$ cat config.mk
export PLATFORM = asap7
export DESIGN_NAME = axis_fifo_wr_arbiter
export DESIGN_NICKNAME = d
export VERILOG_FILES = /design/src/rtl/axis_fifo_wr_arbiter_pkg.sv /design/src/rtl/axis_fifo_wr_arbiter_rr_pick.sv /design/src/rtl/axis_fifo_wr_arbiter.sv
export SDC_FILE = /design/constraint.sdc
export NUM_CORES = 1
export LEC_CHECK = 0
export BUFFER_PORTS_ARGS = -buffer_cell BUFx2_ASAP7_75t_R
export CAP_MARGIN = 20
export CORE_MARGIN = 1
export CORE_UTILIZATION = 53
export CORNER = TC
export DETAILED_ROUTE_END_ITERATION = 10
export GPL_ROUTABILITY_DRIVEN = 0
export GPL_TIMING_DRIVEN = 0
export PLACE_DENSITY = 0.95
export SLEW_MARGIN = 0
export SYNTH_ARGS = -nofsm -noshare
export SYNTH_HDL_FRONTEND = slang
export SYNTH_SLANG_ARGS = --single-unit
$ cat constraint.sdc
# times in ps, capacitances in fF
create_clock -name clk -period 670 [get_ports clk]
set_clock_uncertainty 10 [all_clocks]
set_input_delay 134 -clock clk [delete_from_list [all_inputs] [get_ports clk]]
set_output_delay 134 -clock clk [all_outputs]
set_load 2 [all_outputs]
$ cat src/rtl/axis_fifo_wr_arbiter_pkg.sv
// Shared definitions for the AXI-Stream to async FIFO write arbiter:
// FSM state encoding and FIFO word field layout helpers. The field
// offsets are also meant for the read-side demultiplexer.
package axis_fifo_wr_arbiter_pkg;

    typedef enum logic [0:0] {
        ST_IDLE = 1'b0,
        ST_LOCK = 1'b1
    } arb_state_t;

    // Bit position of the 'last' flag inside a FIFO word.
    function automatic int last_bit(input int data_width);
        return data_width;
    endfunction

    // LSB of the source-id field inside a FIFO word.
    function automatic int src_lsb(input int data_width);
        return data_width + 1;
    endfunction

    // Width of a source index; at least one bit.
    function automatic int src_width(input int num_src);
        return (num_src > 1) ? $clog2(num_src) : 1;
    endfunction

endpackage

$ cat src/rtl/axis_fifo_wr_arbiter_rr_pick.sv
// Round-robin picker: returns the first set request found when searching
// upward from i_ptr, wrapping at N. Works for non-power-of-two N.
module axis_fifo_wr_arbiter_rr_pick
    import axis_fifo_wr_arbiter_pkg::*;
#(
    parameter  int N     = 4,
    localparam int SRC_W = src_width(N)
) (
    input  logic [N-1:0]     i_req,
    input  logic [SRC_W-1:0] i_ptr,
    output logic [SRC_W-1:0] o_gnt_idx,
    output logic             o_gnt_vld
);

    logic [SRC_W:0]   w_sum;
    logic [SRC_W-1:0] w_idx;

    // Rotate the search start to i_ptr and take the first requester.
    always_comb begin
        o_gnt_idx = '0;
        o_gnt_vld = 1'b0;
        w_sum     = '0;
        w_idx     = '0;
        for (int k = 0; k < N; k++) begin
            // i_ptr < N and k < N, so one subtraction is enough to wrap
            w_sum = {1'b0, i_ptr} + (SRC_W+1)'(k);
            if (w_sum >= (SRC_W+1)'(N)) begin
                w_idx = SRC_W'(w_sum - (SRC_W+1)'(N));
            end else begin
                w_idx = SRC_W'(w_sum);
            end
            if (!o_gnt_vld && i_req[w_idx]) begin
                o_gnt_vld = 1'b1;
                o_gnt_idx = w_idx;
            end else begin
                o_gnt_vld = o_gnt_vld;
            end
        end
    end

endmodule

$ cat src/rtl/axis_fifo_wr_arbiter.sv
// Packet-locked round-robin arbiter sharing one async FIFO write port
// among NUM_SRC AXI-Stream sources. Each FIFO word is {src_id, last, data}.
// A grant is held until the granted source's last beat (or the forced
// beat at MAX_PKT_BEATS) is written; one idle cycle separates packets.
module axis_fifo_wr_arbiter
    import axis_fifo_wr_arbiter_pkg::*;
#(
    parameter  int NUM_SRC       = 4,
    parameter  int DATA_WIDTH    = 32,
    parameter  int MAX_PKT_BEATS = 256,
    localparam int SRC_W         = src_width(NUM_SRC),
    localparam int FIFO_W        = SRC_W + 1 + DATA_WIDTH
) (
    input  logic                          clk,
    input  logic                          rst,
    input  logic [NUM_SRC*DATA_WIDTH-1:0] s_axis_tdata,
    input  logic [NUM_SRC-1:0]            s_axis_tvalid,
    input  logic [NUM_SRC-1:0]            s_axis_tlast,
    output logic [NUM_SRC-1:0]            s_axis_tready,
    output logic [FIFO_W-1:0]             fifo_din,
    output logic                          fifo_wr_en,
    input  logic                          fifo_full,
    output logic                          busy,
    output logic [SRC_W-1:0]              cur_src,
    output logic [31:0]                   pkt_cnt,
    output logic                          oversize_err
);

    localparam int              BEAT_W     = $clog2(MAX_PKT_BEATS) + 1;
    localparam logic [BEAT_W-1:0] BEAT_LIMIT = BEAT_W'(MAX_PKT_BEATS - 1);
    localparam int              LAST_BIT   = last_bit(DATA_WIDTH);
    localparam int              SRC_LSB    = src_lsb(DATA_WIDTH);

    arb_state_t        r_state;
    logic [SRC_W-1:0]  r_grant;
    logic [SRC_W-1:0]  r_rr_ptr;
    logic [BEAT_W-1:0] r_beat_cnt;
    logic [31:0]       r_pkt_cnt;
    logic              r_oversize_err;

    logic [SRC_W-1:0]      w_pick_idx;
    logic                  w_pick_vld;
    logic                  w_in_lock;
    logic                  w_sel_valid;
    logic                  w_sel_last;
    logic [DATA_WIDTH-1:0] w_sel_data;
    logic                  w_limit_hit;
    logic                  w_last_eff;
    logic                  w_accept;
    logic [NUM_SRC-1:0]    w_ready;
    logic [FIFO_W-1:0]     w_din;
    logic [SRC_W-1:0]      w_next_ptr;

    axis_fifo_wr_arbiter_rr_pick #(
        .N (NUM_SRC)
    ) u_rr_pick (
        .i_req     (s_axis_tvalid),
        .i_ptr     (r_rr_ptr),
        .o_gnt_idx (w_pick_idx),
        .o_gnt_vld (w_pick_vld)
    );

    assign w_in_lock = (r_state == ST_LOCK);

    // Granted-source mux, handshake and FIFO word assembly while locked.
    always_comb begin
        w_sel_valid = 1'b0;
        w_sel_last  = 1'b0;
        w_sel_data  = '0;
        w_limit_hit = 1'b0;
        w_last_eff  = 1'b0;
        w_accept    = 1'b0;
        w_ready     = '0;
        w_din       = '0;
        if (w_in_lock) begin
            w_sel_valid = s_axis_tvalid[r_grant];
            w_sel_last  = s_axis_tlast[r_grant];
            w_sel_data  = s_axis_tdata[r_grant*DATA_WIDTH +: DATA_WIDTH];
            w_limit_hit = (r_beat_cnt == BEAT_LIMIT);
            w_last_eff  = w_sel_last | w_limit_hit;
            w_accept    = w_sel_valid & ~fifo_full;
            // ready follows only the FIFO, so a dropped tvalid never loses the grant
            w_ready[r_grant]            = ~fifo_full;
            w_din[DATA_WIDTH-1:0]       = w_sel_data;
            w_din[LAST_BIT]             = w_last_eff;
            w_din[SRC_LSB +: SRC_W]     = r_grant;
        end else begin
            w_accept = 1'b0;
        end
    end

    // Pointer to the source after the current grant, wrapping at NUM_SRC.
    always_comb begin
        w_next_ptr = '0;
        if (r_grant == SRC_W'(NUM_SRC - 1)) begin
            w_next_ptr = '0;
        end else begin
            w_next_ptr = r_grant + SRC_W'(1);
        end
    end

    // Arbitration FSM with beat/packet counters and sticky oversize flag.
    always_ff @(posedge clk or posedge rst) begin
        if (rst) begin
            r_state        <= ST_IDLE;
            r_grant        <= '0;
            r_rr_ptr       <= '0;
            r_beat_cnt     <= '0;
            r_pkt_cnt      <= '0;
            r_oversize_err <= 1'b0;
        end else begin
            case (r_state)
                ST_IDLE: begin
                    if (w_pick_vld) begin
                        r_grant    <= w_pick_idx;
                        r_beat_cnt <= '0;
                        r_state    <= ST_LOCK;
                    end else begin
                        r_state <= ST_IDLE;
                    end
                end
                ST_LOCK: begin
                    if (w_accept) begin
                        if (w_last_eff) begin
                            r_beat_cnt <= '0;
                            r_pkt_cnt  <= r_pkt_cnt + 32'd1;
                            r_rr_ptr   <= w_next_ptr;
                            r_state    <= ST_IDLE;
                            // forced cut: remaining beats come back as a new packet
                            if (w_limit_hit && !w_sel_last) begin
                                r_oversize_err <= 1'b1;
                            end else begin
                                r_oversize_err <= r_oversize_err;
                            end
                        end else begin
                            r_beat_cnt <= r_beat_cnt + BEAT_W'(1);
                        end
                    end else begin
                        r_state <= ST_LOCK;
                    end
                end
                default: begin
                    r_state <= ST_IDLE;
                end
            endcase
        end
    end

    assign s_axis_tready = w_ready;
    assign fifo_wr_en    = w_accept;
    assign fifo_din      = w_din;
    assign busy          = w_in_lock;
    assign cur_src       = r_grant;
    assign pkt_cnt       = r_pkt_cnt;
    assign oversize_err  = r_oversize_err;

endmodule

==> impl_metrics.json <==
{
  "grt_pass1_wl_mm": 2.60,
  "postRouteAntennaNets": 0,
  "clk_latency_ps": 58,
  "hold_viol_final": 0,
  "crit_slowest_cell": "DFFASRHQNx1",
  "die-area_um2": 156,
  "synth_top_area_cell": "DFFASRHQNx1",
  "status": "complete, no violations",
  "ir_drop_mv": 2.36,
  "dp_hpwl_mm": 1.39,
  "hold-worst-slack_ps": 60.8,
  "setup_viol": 0,
  "crit_chain": "BUFx2, BUFx2, BUFx2, AND2x2, AO21x1, OA211x2, BUFx2",
  "grt_pass1_vias": 5512,
  "rows": 38,
  "numClockSinks": 47,
  "startpoint": "cur_src[0]",
  "grtUsageTotal": 0.129,
  "crit_required_ps": 526,
  "total_power_w": 0.000544,
  "mostFrequentLayoutCells": "BUFx2, AO21x1, AND2x2, DFFASRHQNx1, TIEHIx1",
  "initial_core_util": 0.544,
  "cap_violations": 0,
  "drtPass1Iterations": 4,
  "tns_ps": 0,
  "cts_tree": "built",
  "cts.hold.buffers_added": 0,
  "vias": 5541,
  "htreeDepth": 2,
  "overflow": 0,
  "cts_buffer_depth": 2,
  "drt_iter0_markers": 118,
  "crit_type": "register to primary output",
  "port_buffers": 214,
  "die_h_um": 12.5,
  "cpPeakStageDelay_ps": 79,
  "setup_ws_ps": 165,
  "area_growth_pct": 35.8,
  "r2r-start": "r_beat_cnt[0]",
  "hp-class": "register to register",
  "core_um2": 107,
  "synth.distinct_cells": 34,
  "critPathCaptureType": "primary output",
  "cpMostUsedCell": "BUFx2",
  "drive_gt1_frac": 0.573,
  "seq_area_frac_synth": 0.305,
  "cts_buffers": 5,
  "fin_nets": 888,
  "clock.fmax_mhz": 1980,
  "place_ws_ps": 237,
  "diodes": 0,
  "worst_setup_path_start_kind": "register",
  "power_leakage_nw": 64.5,
  "worst-slew-pin-transition_ps": 111,
  "drt-wirelength-per-cell_um": 1.98,
  "worstPathArrival_ps": 361,
  "synth-seq-cells": 47,
  "fillers": 531,
  "syn_inst": 481,
  "routed_wl_mm": 1.64,
  "cts_setup_buffers": 0,
  "die_w_um": 12.5,
  "worstHoldStart": "pkt_cnt[28]",
  "cts_resized": 0,
  "syn_avg_cell_area_um2": 0.122,
  "rsz0062_at_grt": "no",
  "clkTransAtPathRegs_ps": 45,
  "num_io_pins": 215,
  "synth_top_cells_by_area": "DFFASRHQNx1, AO21x1, AND2x2, OA211x2, OR2x2",
  "yosysWarnings": 1,
  "remaining_drc_errors": 0,
  "grt_max_degree": 26,
  "power.density_nw_per_um2": 6850,
  "synth_area_um2": 58.5,
  "final_common_cell": "BUFx2",
  "post-route-period-util": 0.754,
  "drv_slew": 0,
  "period_needed_ps": 505,
  "slew_headroom": 0.655,
  "clockRootBuffer": "BUFx2",
  "path_max_fanout": 10,
  "yosys.area.top_type_share": 0.305,
  "viasPerCell": 6.71
}
-- area by class of cell --
| type | instances | area, µm² | area share |
|---|---|---|---|
| timing repair buffer | 215 | 15.9 | 0.201 |
| clock inverter | 2 | 0.175 | 0.00220 |
| tie | 47 | 2.06 | 0.0259 |
| clock buffer | 6 | 0.569 | 0.00716 |
| tap | 76 | 2.22 | 0.0279 |
| inverter | 46 | 2.04 | 0.0257 |
| buffer | 33 | 2.58 | 0.0325 |
| sequential | 47 | 17.8 | 0.224 |
| multi-input combinational | 354 | 36.0 | 0.454 |
-- power by group --
part           internal (W)  switching [W]
clock             0.0000154      0.0000280
sequential        0.0000692      0.0000103
combinational      0.000225       0.000196
total              0.000309       0.000235
-- sequential cells by signal (all words and copies together) (netlist names) --
signal        flops
oversize_err      1
busy              1
r_beat_cnt        9
cur_src           2
pkt_cnt          32
r_rr_ptr          2
-- per-layer routing --
layer	wire, µm	vias to the layer above	GRT usage	share of wire
M1	-	2107	-	-
M2	453	2801	0.235	0.28
M3	767	498	0.257	0.47
M4	284	123	0.0872	0.17
M5	124	6	0.0571	0.076
M6	7	6	0.00539	0.0043
M7	0	-	0	0
-- cells in the mapped netlist --
cell type,n
BUFx6f,2
OA21x2,7
INVx1,45
OR3x2,2
AOI221x1,1
AOI21x1,1
AND5x1,1
AO221x1,3
XNOR2x1,15
NAND2x1,8
NOR3x1,2
OR2x2,39
OA211x2,36
AOI211x1,2
BUFx3,2
OR4x1,14
OR5x1,8
OAI21x1,10
INVx2,1
XNOR2x2,11
AO32x1,1
AND3x1,4
AND2x2,73
AND4x1,1
OA22x2,1
OR2x4,1
OR3x1,24
XOR2x2,1
TIEHIx1,1
DFFASRHQNx1,47
OA221x2,1
AO21x1,76
BUFx2,29
NOR2x1,11
-- path summary, 6_finish.rpt --
kind                       slack [ps]      endpoint  cells past startpoint
max                               165  fifo_din[29]                      7
min reg2reg                        61   pkt_cnt[28]                      2
max reg2reg                       290   pkt_cnt[16]                      7
max in group asynchronous         491    pkt_cnt[4]                      3
min                                61   pkt_cnt[28]                      2
min in group asynchronous          80   pkt_cnt[31]                      2
-- logic make-up after synthesis --
family / synth area share
and+or+nand+nor: 0.293
AOI/OAI and AO/OA: 0.245
buffers and inverters: 0.0788
DFF: 0.305
xor gates and xnor gates: 0.0778
other: 0.000748
-- stage by stage --
step	cell area (µm²)	utilization	cells
finish	79.4	0.739	826
global route	79.4	0.739	826
CTS	79.4	0.739	826
detailed placement	78.6	0.732	818
global placement	78.3	0.729	817
floorplan	60.5	-	527
-- worst max-delay path, delay by kind of cell (launching register included) --
family | cells | cell delay [ps]
flip-flops | 1 | 79
AO/OA/AOI/OAI | 2 | 52
buffers and inverters | 4 | 140
AND/OR/NAND/NOR | 1 | 29
Note: power is estimated with default switching activity, not from simulation.
